`config.mk`:
```
export PLATFORM = ihp-sg13g2
export DESIGN_NAME = game_sequencer
export DESIGN_NICKNAME = d
export VERILOG_FILES = /design/src/rtl/flappy_pkg.sv /design/src/rtl/game_sequencer_btn_conditioner.sv /design/src/rtl/game_sequencer.sv
export SDC_FILE = /design/constraint.sdc
export NUM_CORES = 1
export LEC_CHECK = 0
export BUFFER_PORTS_ARGS = -buffer_cell sg13g2_buf_4
export CELL_PAD_IN_SITES_DETAIL_PLACEMENT = 0
export CELL_PAD_IN_SITES_GLOBAL_PLACEMENT = 1
export CORE_ASPECT_RATIO = 0.75
export CORE_MARGIN = 24
export CORE_UTILIZATION = 30
export DETAILED_ROUTE_END_ITERATION = 8
export PLACE_DENSITY_LB_ADDON = 0.1
export SLEW_MARGIN = 20
export SYNTH_ARGS = -nofsm -noshare
export SYNTH_HDL_FRONTEND = slang
export SYNTH_SLANG_ARGS = --single-unit
export TNS_END_PERCENT = 30
```
`constraint.sdc`:
```
create_clock -name clk -period 6.7 [get_ports clk]
set_input_delay 1.005 -clock clk [delete_from_list [all_inputs] [get_ports clk]]
set_output_delay 1.005 -clock clk [all_outputs]
set_load 0.02 [all_outputs]
```
`src/rtl/flappy_pkg.sv`:
```
// Shared encodings and screen geometry for the flappy datapath.
package flappy_pkg;

  typedef enum logic [1:0] {
    ST_READY = 2'b00,
    ST_PLAY  = 2'b01,
    ST_DEAD  = 2'b10
  } state_t;

  localparam int SCREEN_W  = 800;
  localparam int FLOOR_Y   = 490;
  localparam int CEIL_Y    = 10;
  localparam int BALL_SIZE = 10;

endpackage

```
`src/rtl/game_sequencer_btn_conditioner.sv`:
```
// Button synchronizer with frame-tick-gated rising-edge detect.
module btn_conditioner (
  input  logic clk,
  input  logic rst,
  input  logic btn,
  input  logic tick,
  output logic press
);

  logic sync1, sync2, samp, armed;

  // The first tick after reset only loads the sample, so a held button is not a press.
  always_ff @(posedge clk or posedge rst) begin
    if (rst) begin
      sync1 <= 1'b0;
      sync2 <= 1'b0;
      samp  <= 1'b0;
      armed <= 1'b0;
    end else begin
      sync1 <= btn;
      sync2 <= sync1;
      if (tick) begin
        samp  <= sync2;
        armed <= 1'b1;
      end
    end
  end

  assign press = tick & armed & sync2 & ~samp;

endmodule

```
`src/rtl/game_sequencer.sv`:
```
// Frame-tick generation, READY/PLAY/DEAD sequencing, collision and pass scoring.
module game_sequencer
  import flappy_pkg::*;
#(
  parameter int BALL_SIZE = flappy_pkg::BALL_SIZE,
  parameter int FLOOR_Y   = flappy_pkg::FLOOR_Y,
  parameter int CEIL_Y    = flappy_pkg::CEIL_Y,
  parameter int DEAD_HOLD = 60,
  parameter int SCORE_W   = 8
) (
  input  logic               clk,
  input  logic               rst,
  input  logic [9:0]         h_counter,
  input  logic [9:0]         v_counter,
  input  logic               btn_flap,
  input  logic               btn_reset,
  input  logic [9:0]         ballX,
  input  logic [9:0]         ballY,
  input  logic [9:0]         wallX,
  input  logic [9:0]         wallY,
  input  logic [9:0]         wallBaseX,
  input  logic [9:0]         wallBaseY,
  output logic               frame_tick,
  output logic               run_en,
  output logic               restart,
  output logic [1:0]         state,
  output logic [SCORE_W-1:0] score,
  output logic               hit
);

  localparam logic [10:0] BALL_L  = 11'(BALL_SIZE);
  localparam logic [10:0] FLOOR_L = 11'(FLOOR_Y);
  localparam logic [10:0] CEIL_L  = 11'(CEIL_Y);
  localparam int          HOLD_W  = $clog2(DEAD_HOLD + 1);
  localparam logic [HOLD_W-1:0]  HOLD_MAX  = HOLD_W'(DEAD_HOLD);
  localparam logic [SCORE_W-1:0] SCORE_MAX = '1;

  state_t              state_r, state_nxt;
  logic [SCORE_W-1:0]  score_r, score_nxt;
  logic                hit_r, hit_nxt;
  logic [HOLD_W-1:0]   hold_r, hold_nxt;
  logic [10:0]         prev_wall_r;
  logic                flap_press, reset_press;

  btn_conditioner u_flap (
    .clk(clk), .rst(rst), .btn(btn_flap), .tick(frame_tick), .press(flap_press)
  );
  btn_conditioner u_reset (
    .clk(clk), .rst(rst), .btn(btn_reset), .tick(frame_tick), .press(reset_press)
  );

  logic [10:0] bx, by, wx, wy, wbx, wby, wall_r, wall_top;
  logic        overlap, collide, pass;

  assign bx  = {1'b0, ballX};
  assign by  = {1'b0, ballY};
  assign wx  = {1'b0, wallX};
  assign wy  = {1'b0, wallY};
  assign wbx = {1'b0, wallBaseX};
  assign wby = {1'b0, wallBaseY};

  assign wall_r   = wx + wbx;
  // A pipe taller than its base row is clamped to the top of the screen.
  assign wall_top = (wy > wby) ? 11'd0 : wby - wy;
  assign overlap  = (bx + BALL_L > wx) && (bx < wall_r) &&
                    (by + BALL_L > wall_top) && (by < wby);
  assign collide  = (by >= FLOOR_L) || (by < CEIL_L) || overlap;
  assign pass     = (prev_wall_r >= bx) && (wall_r < bx);

  always_ff @(posedge clk or posedge rst) begin
    if (rst) begin
      frame_tick  <= 1'b0;
      state_r     <= ST_READY;
      score_r     <= '0;
      hit_r       <= 1'b0;
      hold_r      <= '0;
      prev_wall_r <= '0;
    end else begin
      frame_tick <= (h_counter == 10'd0) && (v_counter == 10'd0);
      if (frame_tick) begin
        state_r     <= state_nxt;
        score_r     <= score_nxt;
        hit_r       <= hit_nxt;
        hold_r      <= hold_nxt;
        prev_wall_r <= wall_r;
      end
    end
  end

  always_comb begin
    state_nxt = state_r;
    score_nxt = score_r;
    hit_nxt   = hit_r;
    hold_nxt  = hold_r;
    if (reset_press) begin
      state_nxt = ST_READY;
      score_nxt = '0;
      hit_nxt   = 1'b0;
      hold_nxt  = '0;
    end else begin
      unique case (state_r)
        ST_READY: begin
          score_nxt = '0;
          hit_nxt   = 1'b0;
          hold_nxt  = '0;
          if (flap_press) state_nxt = ST_PLAY;
        end
        ST_PLAY: begin
          if (collide) begin
            state_nxt = ST_DEAD;
            hit_nxt   = 1'b1;
            hold_nxt  = '0;
          end else if (pass && score_r != SCORE_MAX) begin
            score_nxt = score_r + SCORE_W'(1);
          end
        end
        ST_DEAD: begin
          if (hold_r != HOLD_MAX) hold_nxt = hold_r + HOLD_W'(1);
          if (flap_press && hold_r == HOLD_MAX) begin
            state_nxt = ST_READY;
            score_nxt = '0;
            hit_nxt   = 1'b0;
            hold_nxt  = '0;
          end
        end
        default: state_nxt = ST_READY;
      endcase
    end
  end

  assign state   = state_r;
  assign run_en  = (state_r == ST_PLAY);
  assign restart = (state_r == ST_READY);
  assign score   = score_r;
  assign hit     = hit_r;

endmodule

```
==> flow_summary.toml, run 1 <==
[status]
status = "complete, no violations"

[setup_path]
cp_cell_sequence = "buf_4 -> buf_1 -> nor2_1 -> or2_1 -> a22oi_1 -> a221oi_1 -> xnor2_1 -> a22oi_1 -> and2_1 -> nand4_1 -> a221oi_1 -> nand4_1 -> a21oi_2 -> a21o_1"
critPathBufInv = 2
crit_required_ps = 6760
worstSetupPathType = "primary input to flop"
arrival_ps = 3290
cp-start-kind = "primary input"
worstSetupEndpointType = "flop"
cp_top_family = "compound AO/OA/AOI/OAI gates"
path_max_fanout = 8
slowest_delay_ps = 310
crit_path_top_delay_cell = "a221oi_1"

[synthesis]
ys_types = 32
synth_comb_area_leader = "simple AND/OR/NAND/NOR gates"
ys.flop_type = "dfrbpq_1"
yosysSeqAreaShare = 0.2199
netlist_instances = 690
syn-num-nets = 774
yosys_warnings = 1
synth_area_mm2 = 0.008020
synth-xor-area-share = 0.08146
synth-simple-area-share = 0.3546
synth_compound_area_frac = 0.2370
syn_area_per_cell_um2 = 11.62
muxShareOfSynthArea = 0.02036
yosys_register_bits = 36

[power]
p_clk_frac = 0.262
leakagePower_nw = 1055
ir_drop_mv = 0.6217
p_switching_w = 0.0001621
swShare = 0.2631
pwr-share-seq = 0.444
internal_power_w = 0.0004530
powerDensity_mw_per_mm2 = 65.61
p_comb_frac = 0.294

[detailed_routing]
wl_per_cell_um = 26.27
routed-via-count = 4830
routed_wl_um = 20440
vias_per_cell = 6.208
drtIter0Drc = 310
post-route-drc-count = 0
firstDrtPassIters = 4
ant_nets = 0

[clocking]
cts_sinks = 36
holdBufCountCts = 0
cts_made_buffers = 9
cts_root_buffer = "buf_8"
clk_pin_slew_ps = 30
postCtsSetupBuffers = 0
cts_max_level = 3
ctsResizeCount = 0
clk_latency_ps = 170
clock_path_buffers = 2
cts_tree = "done"

[floorplanning]
top_level_ports = 98
n_tap_cell = 0
initial_utilization = 0.3124
core_area_mm2 = 0.02567
row_count = 36
die_h_um = 189.6
die-area_mm2 = 0.04490
die_w_um = 236.8

[hold_path]
hold_class = "flop to flop"

[timing]
relSlewSlack = 0.8670
period_share = 0.4824
fin_skew_ps = 3.744
fmax_mhz = 309.4
setup_slack_ps = 3468
rsz0062_at_grt = "no"
worstMarginPinSlew_ps = 333.6
maxSlewViolCount = 0
min_period_ps = 3232
final_hold_viol_count = 0
drv_fanout = 0
setup_viol = 0
setup_tns_ps = 0

[place]
post-place-cells = 765
io_buffers = 97
dp_slack_ps = 3254
place.gp.congestion = 0.4814
hpwl_um = 17460

[finish]
n_antenna_cell = 0
drive_gt1_frac = 0.1401
area_growth_pct = 17.10
final_cells = 778
final_nets = 860

[grt]
track_usage = 0.06048
grt_overflow_total = 0
grt_max_degree = 9
grt_pass1_wl_um = 32280
antenna_found_initial = 0
grt_pass1_vias = 5205

[job]
max_cap_violations = 0
-- synth_stat cells (13+ instances only) --
cell type	number	share of area
a21o_1	19	0.030
a21oi_1	44	0.050
a221oi_1	24	0.043
a22oi_1	20	0.027
and2_1	17	0.019
buf_1	30	0.027
dfrbpq_1	36	0.22
inv_1	50	0.034
nand2_1	58	0.052
nand2b_1	34	0.038
nand3_1	28	0.032
nand4_1	13	0.018
nor2_1	70	0.063
nor2b_1	32	0.036
nor3_1	28	0.032
o21ai_1	75	0.085
xnor2_1	33	0.060
-- sequential cells by signal (all words and copies together), names as in the netlist --
| name | cells |
|---|---|
| u_reset.sync1 | 1 |
| prev_wall_r | 11 |
| state | 2 |
| u_flap.sync1 | 1 |
| score | 8 |
| hit | 1 |
| u_reset.sync2 | 1 |
| hold_r | 6 |
| frame_tick | 1 |
| u_flap.samp | 1 |
| u_flap.sync2 | 1 |
| u_reset.armed | 1 |
| u_reset.samp | 1 |
-- final timing paths --
kind / start / to / slack (ps) / cells past startpoint
min in group asynchronous: rst / u_reset.sync2 / 1080 / 2
min: u_reset.sync1 / u_reset.sync2 / 190 / 0
max in group asynchronous: rst / prev_wall_r[5] / 4930 / 5
max reg2reg: prev_wall_r[1] / score[7] / 4870 / 13
max: wallX[3] / state[1] / 3470 / 14
min reg2reg: u_reset.sync1 / u_reset.sync2 / 190 / 0
-- cell usage in the layout (no fill, tap or decap), types with 9 or more instances in the layout --
master / instances
a22oi_1: 20
a21o_1: 19
buf_4: 97
xnor2_1: 33
nor2_1: 70
nand4_1: 13
a221oi_1: 24
buf_1: 21
xor2_1: 12
nand3_1: 28
nand2_1: 58
mux2_1: 9
nor2b_1: 32
nor4_1: 12
and2_1: 17
o21ai_1: 75
nor3_1: 28
inv_1: 54
buf_8: 9
dfrbpq_1: 36
nand2b_1: 34
a21oi_1: 44
-- final cells by class --
cell class	instances	area, µm²
timing repair buffer	118	1560
multi-input combinational	561	5561
fill	1745	16280
clock buffer	9	212.3
clock inverter	4	21.77
inverter	50	272.2
sequential	36	1764
-- cell families (layout without fill, tap and decap cells) --
| group | Yosys count | count (layout) |
|---|---|---|
| AO/OA/AOI/OAI | 183 | 183 |
| XOR/XNOR | 45 | 45 |
| buffers and inverters | 93 | 181 |
| flip-flops | 36 | 36 |
| multiplexers | 9 | 9 |
| AND/OR/NAND/NOR | 324 | 324 |
-- per-stage QoR --
step                total power, W  hold slack (ps)  utilization  area (µm²)
floorplan                0.0003964            183.6            -        8020
global placement         0.0004548            187.8       0.3567        9157
detailed placement       0.0004559            188.3       0.3567        9157
CTS                      0.0006189            195.1       0.3658        9391
global route             0.0006508            197.3       0.3658        9391
finish                   0.0006162            192.0       0.3658        9391
-- metal layers --
metal | vias to the layer above | global-route usage | routed length, µm
Metal1 | 2595 | - | -
Metal2 | 2173 | 0.1264 | 9726
Metal3 | 56 | 0.1159 | 10530
Metal4 | 6 | 0 | 151
Metal5 | - | 0 | 35
-- power groups by stage --
stage	clock (W)	combinational (W)	sequential [W]
2_1_floorplan	0	0.000121	0.000276
3_3_place_gp	0	0.000179	0.000276
3_5_place_dp	0	0.000180	0.000276
4_1_cts	0.000164	0.000181	0.000273
5_1_grt	0.000174	0.000204	0.000273
6_report	0.000162	0.000181	0.000273
Power figures use the tool's default switching activity.
==> run 2: changes to the inputs <==
--- a/config.mk
+++ b/config.mk
@@ -5,6 +5,7 @@
 export SDC_FILE = /design/constraint.sdc
 export NUM_CORES = 1
 export LEC_CHECK = 0
+export ABC_AREA = 1
 export BUFFER_PORTS_ARGS = -buffer_cell sg13g2_buf_4
 export CELL_PAD_IN_SITES_DETAIL_PLACEMENT = 0
 export CELL_PAD_IN_SITES_GLOBAL_PLACEMENT = 1
==> constraint.sdc (replaced) <==
create_clock -name clk -period 3.1 [get_ports clk]
set_input_delay 0.465 -clock clk [delete_from_list [all_inputs] [get_ports clk]]
set_output_delay 0.465 -clock clk [all_outputs]
set_load 0.02 [all_outputs]
==> flow_summary.toml, run 2 <==
[grt]
antenna_found_initial = 0
grt_overflow_total = 0
grt_pass1_vias = 4004
grt_max_degree = 9
grt_pass1_wl_um = 23910
track_usage = 0.05302

[synthesis]
ys_types = 29
synth_top_area_share = 0.2687
synth_compound_area_frac = 0.1099
yosys_register_bits = 36
yosysSeqAreaShare = 0.2687
ys.flop_type = "dfrbpq_1"
synth_top_area_cell = "dfrbpq_1"
syn-num-nets = 666
netlist_instances = 582
synth_area_mm2 = 0.006564
synth_most_common_cell = "nand2_1"
synthTopCellsByArea = "dfrbpq_1 (27%), nand2_1 (11%), nor2_1 (8.0%)"
synth-simple-area-share = 0.4533
muxShareOfSynthArea = 0
synth_comb_area_leader = "simple AND/OR/NAND/NOR gates"
yosys_warnings = 1
synth_common_cells = "nand2_1 (99), inv_1 (79), nor2_1 (72)"
syn_area_per_cell_um2 = 11.28
synth-xor-area-share = 0.07740

[detailed_routing]
drtIter0Drc = 146
ant_nets = 0
wl_per_cell_um = 21.68
firstDrtPassIters = 4
post-route-drc-count = 0
vias_per_cell = 5.386
routed-via-count = 3754
routed_wl_um = 15110

[hold_path]
whs_endpoint = "u_flap.sync2"
hold_depth = 0
hold_class = "flop to flop"
min_from = "u_flap.sync1"

[floorplanning]
die_h_um = 176.1
core_area_mm2 = 0.02126
die_w_um = 218.8
n_tap_cell = 0
row_count = 33
initial_utilization = 0.3088
top_level_ports = 98
die-area_mm2 = 0.03853

[setup_path]
cp_common_cell = "nand2_2"
arrival_ps = 2740
worstSetupEndpointType = "flop"
r2r_slack_ps = 1360
reg2reg_depth = 12
timing.rr.start = "frame_tick"
reg2reg_to = "score[6]"
worstSetupPathType = "primary input to flop"
crit_required_ps = 3140
slowest_delay_ps = 240
path_max_fanout = 8
crit_path_top_delay_cell = "nand3_1"
cp-start-kind = "primary input"

[timing]
worstMarginPinSlew_ps = 304.0
setup_viol = 0
setup_tns_ps = 0
drv_fanout = 0
rsz0062_at_grt = "no"
fmax_mhz = 370.7
setup_slack_ps = 402.4
fin_skew_ps = 2.325
relSlewSlack = 0.8788
min_period_ps = 2698
final_hold_viol_count = 0
maxSlewViolCount = 0
period_share = 0.8702

[finish]
drive_gt1_frac = 0.2425
final_common_cell = "nand2_1"
final_cell_mix = "nand2_1 (99), buf_4 (97), inv_1 (83), nor2_1 (72), nand3_1 (51)"
final_nets = 779
n_antenna_cell = 0
area_growth_pct = 24.32
largest_register = "prev_wall_r"
final_util = 0.3840
largest_reg_flops = 11

[clocking]
cts_sinks = 36
clock_path_buffers = 2
clk_pin_slew_ps = 30
ctsResizeCount = 0
clk_latency_ps = 170
cts_tree = "done"
cts_made_buffers = 9
cts_root_buffer = "buf_8"
holdBufCountCts = 0
cts_max_level = 3
postCtsSetupBuffers = 0

[job]
max_cap_violations = 0

[place]
hpwl_um = 13340
place.gp.congestion = 0.5023
dp_slack_ps = 228.1
io_buffers = 97

[power]
leakagePower_nw = 852.2
ir_drop_mv = 6.451
power_w = 0.001239
powerDensity_mw_per_mm2 = 151.8

[status]
status = "complete, no violations"
==> run 2: cell families (layout without fill, tap and decap cells) <==
family                 Yosys count  in the layout
AND/OR/NAND/NOR                346            346
buffers and inverters           90            205
AO/OA/AOI/OAI                   75             75
flip-flops                      36             36
XOR/XNOR                        35             35
==> run 2: metal layers <==
metal   routed length (µm)  vias to the layer above  global-route usage  share of wire
Metal5                   0                        -                   0              0
Metal1                   -                     2123                   -              -
Metal4                  49                        0                   0         0.0032
Metal2                7290                     1617              0.1107           0.48
Metal3                7770                       14              0.1017           0.51
==> run 2: stage by stage <==
stage / hold slack (ps) / area (µm²) / std cells
3_3_place_gp: 186.6 / 7927 / 684
3_5_place_dp: 184.2 / 7927 / 684
5_1_grt: 202.0 / 8161 / 697
6_report: 191.1 / 8161 / 697
2_1_floorplan: 183.6 / 6565 / 582
4_1_cts: 191.3 / 8161 / 697
==> run 2: layout make-up <==
cell class | count | area [µm²]
sequential | 36 | 1764
timing repair buffer | 111 | 1510
inverter | 81 | 448.2
fill | 1447 | 13090
clock buffer | 9 | 212.3
clock inverter | 4 | 21.77
multi-input combinational | 456 | 4206
==> run 2: how the worst max path moves through the flow <==
stage	start	end	depth (start not counted)
floorplan	wallY[0]	score[0]	29
global placement	wallY[0]	hold_r[5]	27
detailed placement	wallY[0]	hold_r[5]	27
CTS	wallY[0]	hold_r[5]	27
global route	wallY[0]	hold_r[5]	27
finish	wallY[0]	hold_r[5]	27
==> run 2: critical path: cells and delay by family <==
family / cells / cell delay [ps]
AO/OA/AOI/OAI: 2 / 220
buffers and inverters: 3 / 260
AND/OR/NAND/NOR: 22 / 1810
==> run 2: where the power goes <==
part	internal (W)	switching [W]
logic	0.000136	0.000153
clock network	0.000216	0.000123
registers	0.000609	0.000000310
total	0.000962	0.000276
==> run 3: changes to the inputs <==
--- a/config.mk
+++ b/config.mk
@@ -11,7 +11,7 @@
 export CELL_PAD_IN_SITES_GLOBAL_PLACEMENT = 1
 export CORE_ASPECT_RATIO = 0.75
 export CORE_MARGIN = 24
-export CORE_UTILIZATION = 30
+export CORE_UTILIZATION = 41
 export DETAILED_ROUTE_END_ITERATION = 8
 export PLACE_DENSITY_LB_ADDON = 0.1
 export SLEW_MARGIN = 20
==> flow_summary.toml, run 3 (same netlist as run 2, synthesis figures left out) <==
[status]
status = "complete, no violations"

[finish]
largest_register = "prev_wall_r"
multiInputGateArea_mm2 = 0.004206
final_nets = 779
final_util = 0.5284
area_growth_pct = 24.32
largest_reg_flops = 11
n_antenna_cell = 0
final_cell_mix = "nand2_1 (99), buf_4 (97), inv_1 (83), nor2_1 (72), nand3_1 (51)"
fillers = 986
drive_gt1_frac = 0.2425
seqCellArea_mm2 = 0.001764
stdcell_area_mm2 = 0.008161
final_common_cell = "nand2_1"

[setup_path]
worstSetupPathType = "primary input to flop"
reg2reg_to = "score[0]"
r2r_slack_ps = 1330
timing.rr.start = "frame_tick"
worstSetupEndpointType = "flop"
arrival_ps = 2690
path_max_fanout = 7
crit_path_top_delay_cell = "nand3_1"
reg2reg_depth = 12
cp_common_cell = "nand2_2"
slowest_delay_ps = 180
crit_required_ps = 3150
cp-start-kind = "primary input"

[grt]
grt_pass1_wl_um = 23030
track_usage = 0.06407
grt_max_degree = 9
grt_overflow_total = 0
grt_pass1_vias = 4002
antenna_found_initial = 0

[floorplanning]
die-area_mm2 = 0.03059
n_tap_cell = 0
die_h_um = 157.6
top_level_ports = 98
core_area_mm2 = 0.01544
initial_utilization = 0.4250
die_w_um = 194.1
row_count = 28

[detailed_routing]
firstDrtPassIters = 4
routed_wl_um = 14190
vias_per_cell = 5.307
post-route-drc-count = 0
ant_nets = 0
routed-via-count = 3699
drtIter0Drc = 119
wl_per_cell_um = 20.36

[timing]
final_hold_viol_count = 0
min_period_ps = 2636
setup_tns_ps = 0
worstMarginPinSlew_ps = 329.6
fin_skew_ps = 4.944
setup_viol = 0
relSlewSlack = 0.8686
hold_ws_ps = 194.2
fmax_mhz = 379.4
drv_fanout = 0
period_share = 0.8502
maxSlewViolCount = 0
rsz0062_at_grt = "no"

[hold_path]
min_from = "u_reset.sync1"
hold_class = "flop to flop"
hold_depth = 0
whs_endpoint = "u_reset.sync2"

[job]
max_cap_violations = 0

[power]
p_switching_w = 0.0002732
pwr-share-seq = 0.493
p_clk_frac = 0.275
leakagePower_nw = 489.8
powerDensity_mw_per_mm2 = 151.3
p_comb_frac = 0.232
ir_drop_mv = 1.588
internal_power_w = 0.0009615
swShare = 0.2211

[clocking]
holdBufCountCts = 0
clk_pin_slew_ps = 30
cts_tree = "done"
cts_made_buffers = 9
cts_sinks = 36
cts_root_buffer = "buf_8"
postCtsSetupBuffers = 0
clk_latency_ps = 170
ctsResizeCount = 0
clock_path_buffers = 2
cts_max_level = 3

[place]
place.gp.congestion = 0.4899
io_buffers = 97
hpwl_um = 12380
placed_area_mm2 = 0.007927
## run 3: per-stage QoR
| step | total power (W) | std cells | worst slack, ps |
|---|---|---|---|
| 2_1_floorplan | 0.0007969 | 582 | 769.9 |
| 3_3_place_gp | 0.0008978 | 684 | 434.0 |
| 3_5_place_dp | 0.0009013 | 684 | 319.4 |
| 4_1_cts | 0.001245 | 697 | 502.4 |
| 5_1_grt | 0.001297 | 697 | 174.9 |
| 6_report | 0.001235 | 697 | 464.4 |
## run 3: layout make-up
cell class                      count  share of cell area
Multi-Input combinational cell    456              0.5153
Timing Repair Buffer              111              0.1850
Clock inverter                      4            0.002668
Clock buffer                        9             0.02601
Inverter                           81             0.05491
Sequential cell                    36              0.2161
## run 3: layer usage
metal	share of wire	up-vias	wire length, µm	global-route usage
Metal3	0.50	26	7035	0.1197
Metal4	0.0046	0	65	0
Metal1	-	2114	-	-
Metal2	0.50	1559	7086	0.1381
Metal5	0	-	0	0
## run 3: how the worst max path moves through the flow
stage / startpoint / end / slack, ps / cells past startpoint
after detailed placement: wallY[0] / hold_r[5] / 320 / 27
after floorplan: wallY[0] / score[0] / 770 / 29
after CTS: wallY[0] / hold_r[4] / 500 / 27
after global placement: wallY[0] / hold_r[2] / 430 / 27
after global routing: wallBaseY[0] / hold_r[5] / 170 / 26
final: wallY[0] / hold_r[4] / 460 / 29
## run 3: power by group through the flow
stage,Combinational (W),Clock (W),Sequential [W]
finish,0.000287,0.000339,0.000609
global route,0.000325,0.000363,0.000609
CTS,0.000289,0.000347,0.000609
detailed placement,0.000287,0,0.000614
global placement,0.000284,0,0.000614
floorplan,0.000183,0,0.000614
## run 3: worst max-delay path: cells and delay by family
kind	cells	cell delay (ps)
AOI/OAI and AO/OA	1	160
buffers and inverters	4	420
and+or+nand+nor	24	1650
